## src/rtl/inst_mem_loader.sv

```systemverilog
// Byte-stream instruction-memory loader: parses [N_hi N_lo][4*N payload][xor csum],
// writes big-endian words to instruction memory and holds the CPU in reset until verified.
module inst_mem_loader #(
    parameter int DEPTH = 128,
    parameter int AW    = 7
) (
    input  logic          clk,
    input  logic          rst,
    input  logic          byte_valid,
    input  logic [7:0]    byte_data,
    output logic          byte_ready,
    input  logic          reload,
    output logic          mem_we,
    output logic [AW-1:0] mem_addr,
    output logic [31:0]   mem_data,
    output logic          cpu_rst,
    output logic          load_done,
    output logic          load_err
);

    typedef enum logic [2:0] {
        S_LEN_HI,
        S_LEN_LO,
        S_DATA,
        S_CSUM,
        S_DONE,
        S_ERR
    } state_t;

    localparam logic [15:0] LP_DEPTH = 16'(DEPTH);

    state_t        r_state;
    state_t        w_state_nxt;

    logic [15:0]   r_cnt;
    logic [15:0]   r_widx;
    logic [1:0]    r_bidx;
    logic [23:0]   r_shift;
    logic [7:0]    r_csum;
    logic          r_mem_we;
    logic [AW-1:0] r_mem_addr;
    logic [31:0]   r_mem_data;
    logic          r_cpu_rst;
    logic          r_done;
    logic          r_err;

    logic          w_ready;
    logic          w_xfer;
    logic [15:0]   w_n;
    logic          w_last_word;

    assign w_ready     = (r_state == S_LEN_HI) || (r_state == S_LEN_LO) ||
                         (r_state == S_DATA)   || (r_state == S_CSUM);
    assign w_xfer      = byte_valid & w_ready;
    assign w_n         = {r_cnt[15:8], byte_data};
    assign w_last_word = (r_bidx == 2'd3) && (r_widx == (r_cnt - 16'd1));

    assign byte_ready = w_ready;
    assign mem_we     = r_mem_we;
    assign mem_addr   = r_mem_addr;
    assign mem_data   = r_mem_data;
    assign cpu_rst    = r_cpu_rst;
    assign load_done  = r_done;
    assign load_err   = r_err;

    always_ff @(posedge clk) begin
        if (rst) r_state <= S_LEN_HI;
        else     r_state <= w_state_nxt;
    end

    always_comb begin
        w_state_nxt = r_state;
        case (r_state)
            S_LEN_HI: if (w_xfer) w_state_nxt = S_LEN_LO;
            S_LEN_LO: begin
                if (w_xfer) begin
                    if (w_n == 16'd0)         w_state_nxt = S_CSUM;
                    else if (w_n > LP_DEPTH)  w_state_nxt = S_ERR;
                    else                      w_state_nxt = S_DATA;
                end
            end
            S_DATA:   if (w_xfer && w_last_word) w_state_nxt = S_CSUM;
            S_CSUM: begin
                if (w_xfer) w_state_nxt = (byte_data == r_csum) ? S_DONE : S_ERR;
            end
            S_DONE:   if (reload) w_state_nxt = S_LEN_HI;
            S_ERR:    w_state_nxt = S_ERR;
            default:  w_state_nxt = S_ERR;
        endcase
    end

    // Status flags are registered from the next state so they line up with r_state.
    always_ff @(posedge clk) begin
        if (rst) begin
            r_cnt      <= '0;
            r_widx     <= '0;
            r_bidx     <= '0;
            r_shift    <= '0;
            r_csum     <= '0;
            r_mem_we   <= 1'b0;
            r_mem_addr <= '0;
            r_mem_data <= '0;
            r_cpu_rst  <= 1'b1;
            r_done     <= 1'b0;
            r_err      <= 1'b0;
        end else begin
            r_mem_we  <= 1'b0;
            r_cpu_rst <= (w_state_nxt != S_DONE);
            r_done    <= (w_state_nxt == S_DONE);
            r_err     <= (w_state_nxt == S_ERR);
            case (r_state)
                S_LEN_HI: if (w_xfer) r_cnt[15:8] <= byte_data;
                S_LEN_LO: if (w_xfer) r_cnt[7:0]  <= byte_data;
                S_DATA: begin
                    if (w_xfer) begin
                        r_shift <= {r_shift[15:0], byte_data};
                        r_csum  <= r_csum ^ byte_data;
                        r_bidx  <= r_bidx + 2'd1;
                        if (r_bidx == 2'd3) begin
                            r_mem_we   <= 1'b1;
                            r_mem_data <= {r_shift, byte_data};
                            r_mem_addr <= AW'(r_widx);
                            r_widx     <= r_widx + 16'd1;
                        end
                    end
                end
                S_DONE: begin
                    // Restart a fresh image; mem_data keeps the last written word.
                    if (reload) begin
                        r_cnt      <= '0;
                        r_widx     <= '0;
                        r_bidx     <= '0;
                        r_shift    <= '0;
                        r_csum     <= '0;
                        r_mem_addr <= '0;
                    end
                end
                default: ;
            endcase
        end
    end

endmodule
```

## config.mk

```make
export PLATFORM = ihp-sg13g2
export DESIGN_NAME = inst_mem_loader
export DESIGN_NICKNAME = d
export VERILOG_FILES = /design/src/rtl/inst_mem_loader.sv
export SDC_FILE = /design/constraint.sdc
export NUM_CORES = 1
export LEC_CHECK = 0
export BUFFER_PORTS_ARGS = -buffer_cell sg13g2_buf_2
export CORE_MARGIN = 18
export CORE_UTILIZATION = 25
export DETAILED_ROUTE_END_ITERATION = 8
export PLACE_DENSITY_LB_ADDON = 0.05
export SLEW_MARGIN = 20
export SYNTH_ARGS = -nofsm -noshare
export SYNTH_HDL_FRONTEND = slang
export SYNTH_SLANG_ARGS = --single-unit
```

## constraint.sdc

```tcl
create_clock -name clk -period 2.6 [get_ports clk]
set_input_delay 0.52 -clock clk [delete_from_list [all_inputs] [get_ports clk]]
set_output_delay 0.52 -clock clk [all_outputs]
set_load 0.02 [all_outputs]
```

==> results of run 1 <==
-- cell type report --
type / instances / area, sq um
fillers: 2680 / 27300
tie cells: 112 / 813
repair buffers: 99 / 818
multi-input cells: 407 / 3940
inverters: 8 / 43.5
clock buffers: 17 / 749
flip-flops and latches: 112 / 5490
-- worst register-to-register path, stage delays in order, from the launching register on --
cell,delay (ps)
dfrbpq_1,260
nand3b_1,280
a21o_1,250
nor2_1,370
buf_1,220
nand2_1,110
xor2_1,120
nor2_1,50
-- routing by layer --
| layer | global-route usage [%] | vias up |
|---|---|---|
| Metal1 | - | 2306 |
| Metal2 | 11.0 | 1904 |
| Metal3 | 9.37 | 23 |
| Metal4 | 0 | 0 |
| Metal5 | 0 | - |
-- power breakdown --
| group | internal, mW | switching, mW | total (mW) |
|---|---|---|---|
| sequential | 2.36 | 0.0178 | 2.38 |
| clock | 0.921 | 0.499 | 1.42 |
| combinational | 0.0753 | 0.139 | 0.214 |
-- state kept, by name, summed over array words and instances (netlist names), 2 cells and up --
register	cells
mem_addr	7
mem_data	32
r_bidx	2
r_cnt	16
r_csum	8
r_shift	24
r_state	3
r_widx	16
-- metrics by stage --
stage,instance area (sq um),hold WS (ps)
finish,11800,289
global route,11800,306
CTS,11800,294
detailed placement,11100,284
global placement,11100,278
floorplan,10800,263
-- worst paths after layout --
path	from	endpoint	slack (ps)	depth (start not counted)
hold reg to reg	r_bidx[1]	r_bidx[1]	290	2
setup / recovery	byte_valid	r_widx[1]	830	8
setup reg to reg	r_state[1]	r_widx[1]	830	7
hold / removal	r_bidx[1]	r_bidx[1]	290	2
-- synth_stat cells (4+ instances only) --
| library cell | n | area (sq um) |
|---|---|---|
| a21o_1 | 5 | 63.5 |
| a21oi_1 | 57 | 517 |
| a22oi_1 | 40 | 434 |
| and2_1 | 5 | 45.4 |
| buf_1 | 45 | 327 |
| buf_2 | 4 | 36.3 |
| dfrbpq_1 | 112 | 5490 |
| inv_1 | 8 | 43.5 |
| nand2_1 | 89 | 646 |
| nand2b_1 | 5 | 45.4 |
| nand3_1 | 9 | 81.6 |
| nand3b_1 | 13 | 165 |
| nand4_1 | 12 | 131 |
| nor2_1 | 69 | 501 |
| nor2b_1 | 7 | 63.5 |
| nor3_1 | 17 | 154 |
| o21ai_1 | 13 | 118 |
| xnor2_1 | 21 | 305 |
| xor2_1 | 18 | 261 |
-- cell families after synthesis --
group | synth area share [%]
other cells | 0.0727
xor+xnor | 5.67
buf+inv | 5.60
compound gates | 11.6
simple gates | 21.5
mux | 0.545
flops | 54.9
==> out/results.txt, run 1 <==
status: finished with violations
failing checks: max-fanout violations
DRT antenna net count: 0
critical path's largest stage delay: 370 ps
fmax: 564 MHz
Metal3 Wirelength: 10.6 mm
fraction of layout cells with a size suffix above 1: 10.7%
I/O pins: 56
final setup TNS: 0 ps
CP startpoint kind: input pin
Max-Slew Margin vs Limit: 76.1%
Finished Layout Cells: 755
Post-CTS Hold Buffers: 0
first-pass GRT wire length: 31.6 mm
Via Count: 4233
Core Area: 0.0392 sq mm
Finished Core Util: 30.3%
Initial DRC Count: 140
setup violators final: 0
Die Span Y: 236 um
max cap viols: 0
initial antenna violation count: 0
residual DRC count: 0
vias in the first global route: 4597
drt wl/cell: 27.6 um
crit path DAT: 1950 ps
largest net degree at the start of global routing: 17
DP HPWL: 15.6 mm
WL Metal4: 51 um
placed insts: 738
antenna cell count: 0
Max Slew Vio Count: 0
CTS Buffer Depth: 2
n_taps: 0
max-fanout violation count: 1
final worst path period share: 68.1%
min cycle time layout: 1770 ps
RSZ-0062 raised after global routing: false
CP Class: input pin to register
clock-pin slew on the worst setup and hold paths: 30 ps
crit-path most repeated cell: nor2_1
Post-CTS Setup Bufs: 0
Worst Hold Class: register to register
CTS resizes: 0
Num CTS Buffers: 17
total power: 4.01 mW
Root Buffer: buf_8
Slowest-stage cell, CP: nor2_1
Worst Skew: 5.14 ps
via/cell ratio: 5.61
Synth Instances: 582
Cell Rows: 52
Peak VDD IR: 3.38 mV
CP max FO: 8
Final nets: 769
Cell Chain, Critical Path: buf_2, nand3b_1, a21o_1, nor2_1, buf_1, nand2_1, xor2_1, nor2_1
uppermost routed layer: Metal4
Worst setup EP type: register
final worst setup slack: 828 ps
Tightest Pin Transition: 599 ps
port bufs: 55
YS warnings: 1
CTS sink count: 112
setup slack after placement: 466 ps
Layout area overhead: 18.6%
# H-tree levels: 4
CP delay by family, top: simple AND/OR/NAND/NOR gates
Main synth FF type: dfrbpq_1
Mapped Area: 0.00999 sq mm
clock tree from TritonCTS: built
placer congestion estimate: 0.487
Worst-Skew Late Latency: 300 ps
Yosys cell types: 35
final hold viol count: 0
CP Buf/Inv Count: 2
Overflow after GRT: 0
GR Util All Layers: 5.05%
post-synthesis sequential area ratio: 54.9%
PD cells: 339 mW/mm^2
WL Metal2: 10.2 mm
first-pass iteration count of the detailed router: 4
commonest cells after routing, fill and taps aside: dfrbpq_1, tiehi, nand2_1, nor2_1, a21oi_1
die width: 236 um
Initial Util: 25.5%
P_leak: 1740 nW
Mapped Avg Cell Area: 17.2 sq um
Total Routed Length: 20.8 mm
#FFs+latches synth: 112
required time worst endpoint: 2780 ps
Die Footprint: 0.0556 sq mm
No activity file was read; power rests on OpenSTA's default activity.
==> run 2: changes to the inputs <==
clock period = 1.8 ns   (was 2.6 ns; I/O delays follow)
==> run 2 against run 1 <==
Net effect:
- the run still ends with max-fanout violations unresolved
- cell count up 2.1%
- register-to-register slack worse by 630 ps
- sequential share of layout area down 0.59 points
- via count up 0.99%
- sequential power up 45%
- design area up 1.3%
- power up 45%
- largest cell class unchanged
- utilization up 0.39 points
==> out/results.txt, run 2 (synthesis gave the netlist of run 1 again) <==
status: finished with violations
failing checks: max-fanout violations
DP HPWL: 17.2 mm
Overflow after GRT: 0
Tightest Pin Transition: 395 ps
Worst Hold Class: register to register
setup violators final: 0
vias in the first global route: 4702
max cap viols: 0
PD cells: 485 mW/mm^2
largest net degree at the start of global routing: 17
CP Depth: 7
critical path's largest stage delay: 290 ps
WL Metal4: 210 um
Slowest-stage cell, CP: a221oi_1
Worst Skew: 11.8 ps
hold depth: 2
Via Count: 4275
Post-CTS Setup Bufs: 0
Metal3 Wirelength: 11.1 mm
clock-pin slew on the worst setup and hold paths: 30 ps
clock tree from TritonCTS: built
Initial Util: 25.5%
Num CTS Buffers: 17
initial antenna violation count: 0
I/O pins: 56
CP Class: register to register
first-pass iteration count of the detailed router: 4
n_taps: 0
drt wl/cell: 28.4 um
max-fanout violation count: 1
Core Area: 0.0392 sq mm
Worst-Skew Late Latency: 310 ps
final worst path period share: 89.0%
required time worst endpoint: 1970 ps
crit path DAT: 1770 ps
Root Buffer: buf_8
max reg flops: 32
Sw Ratio: 16.6%
antenna cell count: 0
commonest cells after routing, fill and taps aside: dfrbpq_1, tiehi, nand2_1, nor2_1
final setup TNS: 0 ps
Die Span Y: 236 um
CP max FO: 8
min cycle time layout: 1600 ps
FF-to-FF path depth: 7
Max Slew Vio Count: 0
Cell Chain, Critical Path: nand3b_1, buf_1, buf_1, nor3_1, nand4_1, a221oi_1, and2_1
WL Metal2: 10.6 mm
P_leak: 1740 nW
power share of the combinational group: 5.5%
Cell Rows: 52
Final nets: 785
RSZ-0062 raised after global routing: false
residual DRC count: 0
# H-tree levels: 4
CTS Buffer Depth: 2
fmax: 624 MHz
final worst setup slack: 198 ps
Pint: 4.85 mW
Layout area overhead: 20.1%
placer congestion estimate: 0.487
CTS resizes: 0
CP startpoint kind: register
Max-Slew Margin vs Limit: 84.3%
Seq pwr share: 59.0%
GR Util All Layers: 5.39%
CTS sink count: 112
Worst setup EP type: register
fraction of layout cells with a size suffix above 1: 11.0%
DRT antenna net count: 0
crit-path most repeated cell: buf_1
Peak VDD IR: 3.61 mV
CP Buf/Inv Count: 2
final hold viol count: 0
Die Footprint: 0.0556 sq mm
first-pass GRT wire length: 33.4 mm
Initial DRC Count: 173
setup slack after placement: 6.64 ps
CP delay by family, top: simple AND/OR/NAND/NOR gates
Total Routed Length: 21.9 mm
die width: 236 um
total power: 5.82 mW
via/cell ratio: 5.54
Clock Power Share: 35.5%
hold slack: 296 ps
Post-CTS Hold Buffers: 0
port bufs: 55
P_sw: 969 uW
## run 2: final timing paths
check               from          end  slack (ps)
min          mem_addr[5]  mem_addr[5]         300
max           r_state[2]    load_done         200
min reg2reg  mem_addr[5]  mem_addr[5]         300
max reg2reg   r_state[2]    load_done         200
## run 2: final cells by class
cell class                      instances  area, sq um
Clock buffer                           17          749
Fill cell                            2646        27200
Inverter                                8         43.5
Multi-Input combinational cell        407         3940
Sequential cell                       112         5490
Tie cell                              112          813
Timing Repair Buffer                  115          971
## run 2: layer usage
metal | global-route usage [%] | up-vias | part of all wire, %
Metal5 | 0 | - | 0
Metal4 | 0.125 | 0 | 0.96
Metal3 | 9.94 | 37 | 51
Metal2 | 11.6 | 1899 | 48
Metal1 | - | 2339 | -
## run 2: worst register-to-register path, stage delays in order (launching register included)
cell,delay [ps]
dfrbpq_1,240
nand3b_1,150
buf_1,140
buf_1,150
nor3_1,150
nand4_1,180
a221oi_1,290
and2_1,170
## run 2: power groups by stage
| stage | Clock, mW | Sequential (mW) | Combinational (mW) |
|---|---|---|---|
| floorplan | 0 | 3.45 | 0.246 |
| global placement | 0 | 3.47 | 0.323 |
| detailed placement | 0 | 3.47 | 0.323 |
| CTS | 2.13 | 3.44 | 0.324 |
| global route | 2.22 | 3.44 | 0.362 |
| finish | 2.07 | 3.44 | 0.322 |
## run 2: per-stage QoR
stage / cells / utilization (%) / area, sq um
after floorplan: 693 / - / 10800
after global placement: 754 / 28.7 / 11200
final: 771 / 30.6 / 12000
after global routing: 771 / 30.6 / 12000
after CTS: 771 / 30.6 / 12000
after detailed placement: 754 / 28.7 / 11200
==> run 3: changes to the inputs <==
CTS_CLUSTER_SIZE = 4   (was unset)
RECOVER_POWER = 50   (was unset)
TNS_END_PERCENT = 10   (was unset)
==> run 3 against run 2 <==
Net effect:
- the flow still finishes with violations (max-fanout violations)
- first-iteration DRC count up 14%
- worst setup slack worse by 2.5 ps
- register-to-register slack about the same
- critical path depth unchanged
- cell count unchanged
- flip-flop and latch count unchanged
- sequential power about the same
- utilization down 0.22 points
- design area down 0.73%
- power about the same
- fmax down 0.16%
- global-route usage unchanged
- highest routed layer unchanged
==> out/results.txt, run 3 (synthesis gave the netlist of run 1 again) <==
first-pass iteration count of the detailed router: 4
Worst Skew: 11.8 ps
final hold viol count: 0
Num CTS Buffers: 17
RSZ-0062 raised after global routing: false
DRT antenna net count: 0
commonest cells after routing, fill and taps aside: dfrbpq_1, tiehi, buf_1, nand2_1, nor2_1
Post-CTS Setup Bufs: 0
final worst path period share: 89.1%
max-fanout violation count: 1
Die Footprint: 0.0556 sq mm
Via Count: 4287
PD cells: 489 mW/mm^2
antenna cell count: 0
worst setup path start: r_state[2]
placed insts: 754
CP Class: register to register
die width: 236 um
fmax: 623 MHz
Max Slew Vio Count: 0
final setup TNS: 0 ps
Max-Slew Margin vs Limit: 82.3%
reg2reg end: load_done
CTS sink count: 112
min cycle time layout: 1600 ps
max reg flops: 32
r2r setup slk: 200 ps
Worst-Skew Late Latency: 310 ps
Fillers: 2666
largest net degree at the start of global routing: 17
CTS Buffer Depth: 2
status: finished with violations
crit path capture: load_done
Root Buffer: buf_8
Layout area overhead: 19.3%
Final nets: 785
Worst setup EP type: register
clock-pin slew on the worst setup and hold paths: 30 ps
# H-tree levels: 4
FF-to-FF path depth: 7
Finished Layout Cells: 771
placer congestion estimate: 0.487
Post-CTS Hold Buffers: 0
Tightest Pin Transition: 444 ps
vias in the first global route: 4702
Cell Rows: 52
fraction of layout cells with a size suffix above 1: 5.19%
CP max FO: 8
CTS resizes: 0
max cap viols: 0
initial antenna violation count: 0
residual DRC count: 0
failing checks: max-fanout violations
Finished Core Util: 30.4%
Core Area: 0.0392 sq mm
post-route cell area: 0.0119 sq mm
Die Span Y: 236 um
crit path DAT: 1780 ps
Initial DRC Count: 198
CP startpoint kind: register
Total Routed Length: 21.8 mm
Overflow after GRT: 0
reg2reg start: r_state[2]
DP Area: 0.0112 sq mm
n_taps: 0
first-pass GRT wire length: 33.4 mm
Initial Util: 25.5%
drt wl/cell: 28.3 um
Worst Hold Class: register to register
hold slack: 293 ps
setup violators final: 0
via/cell ratio: 5.56
I/O pins: 56
Peak VDD IR: 3.60 mV
P_leak: 1730 nW
DP HPWL: 17.2 mm
clock tree from TritonCTS: built
GR Util All Layers: 5.39%
required time worst endpoint: 1970 ps
port bufs: 55
==> run 3: critical path, cell delays in order, from the launching register on <==
cell and delay [ps]:
dfrbpq_1 240, nand3b_1 150, buf_1 140, buf_1 150, nor3_1 160, nand4_1 180, a221oi_1 290, and2_1 170
==> run 3: layout make-up <==
| type | count | area, sq um | area share (%) |
|---|---|---|---|
| timing repair buffer | 115 | 891 | 7.48 |
| inverter | 8 | 43.5 | 0.366 |
| sequential | 112 | 5490 | 46.1 |
| tie | 112 | 813 | 6.82 |
| clock buffer | 17 | 749 | 6.29 |
| multi-input combinational | 407 | 3930 | 33.0 |
==> run 3: per-layer routing <==
metal,track usage [%],up-vias,wire (um)
Metal4,0.125,0,189
Metal1,-,2339,-
Metal5,0,-,0
Metal2,11.6,1918,10500
Metal3,9.94,30,11100
==> run 3: power breakdown <==
part / internal [mW] / switching, mW
logic: 0.112 / 0.208
registers: 3.41 / 0.0275
clock network: 1.33 / 0.731
total: 4.85 / 0.966
==> run 3: how the worst min path moves through the flow <==
stage                 start  slack (ps)          end  cells past startpoint
3_3_place_gp    mem_data[2]         290  mem_data[2]                      2
5_1_grt        byte_data[0]         280   r_shift[0]                      3
3_5_place_dp    mem_addr[5]         290  mem_addr[5]                      2
4_1_cts         mem_addr[5]         300  mem_addr[5]                      2
6_report        mem_addr[5]         290  mem_addr[5]                      2
2_1_floorplan     r_bidx[1]         260    r_bidx[1]                      2
==> run 3: per-stage QoR <==
step | power [mW] | setup WS, ps
after CTS | 5.89 | 168
after detailed placement | 3.79 | 6.64
after global routing | 6.02 | 22.5
after global placement | 3.79 | 30.4
after floorplan | 3.70 | 410
final | 5.82 | 196
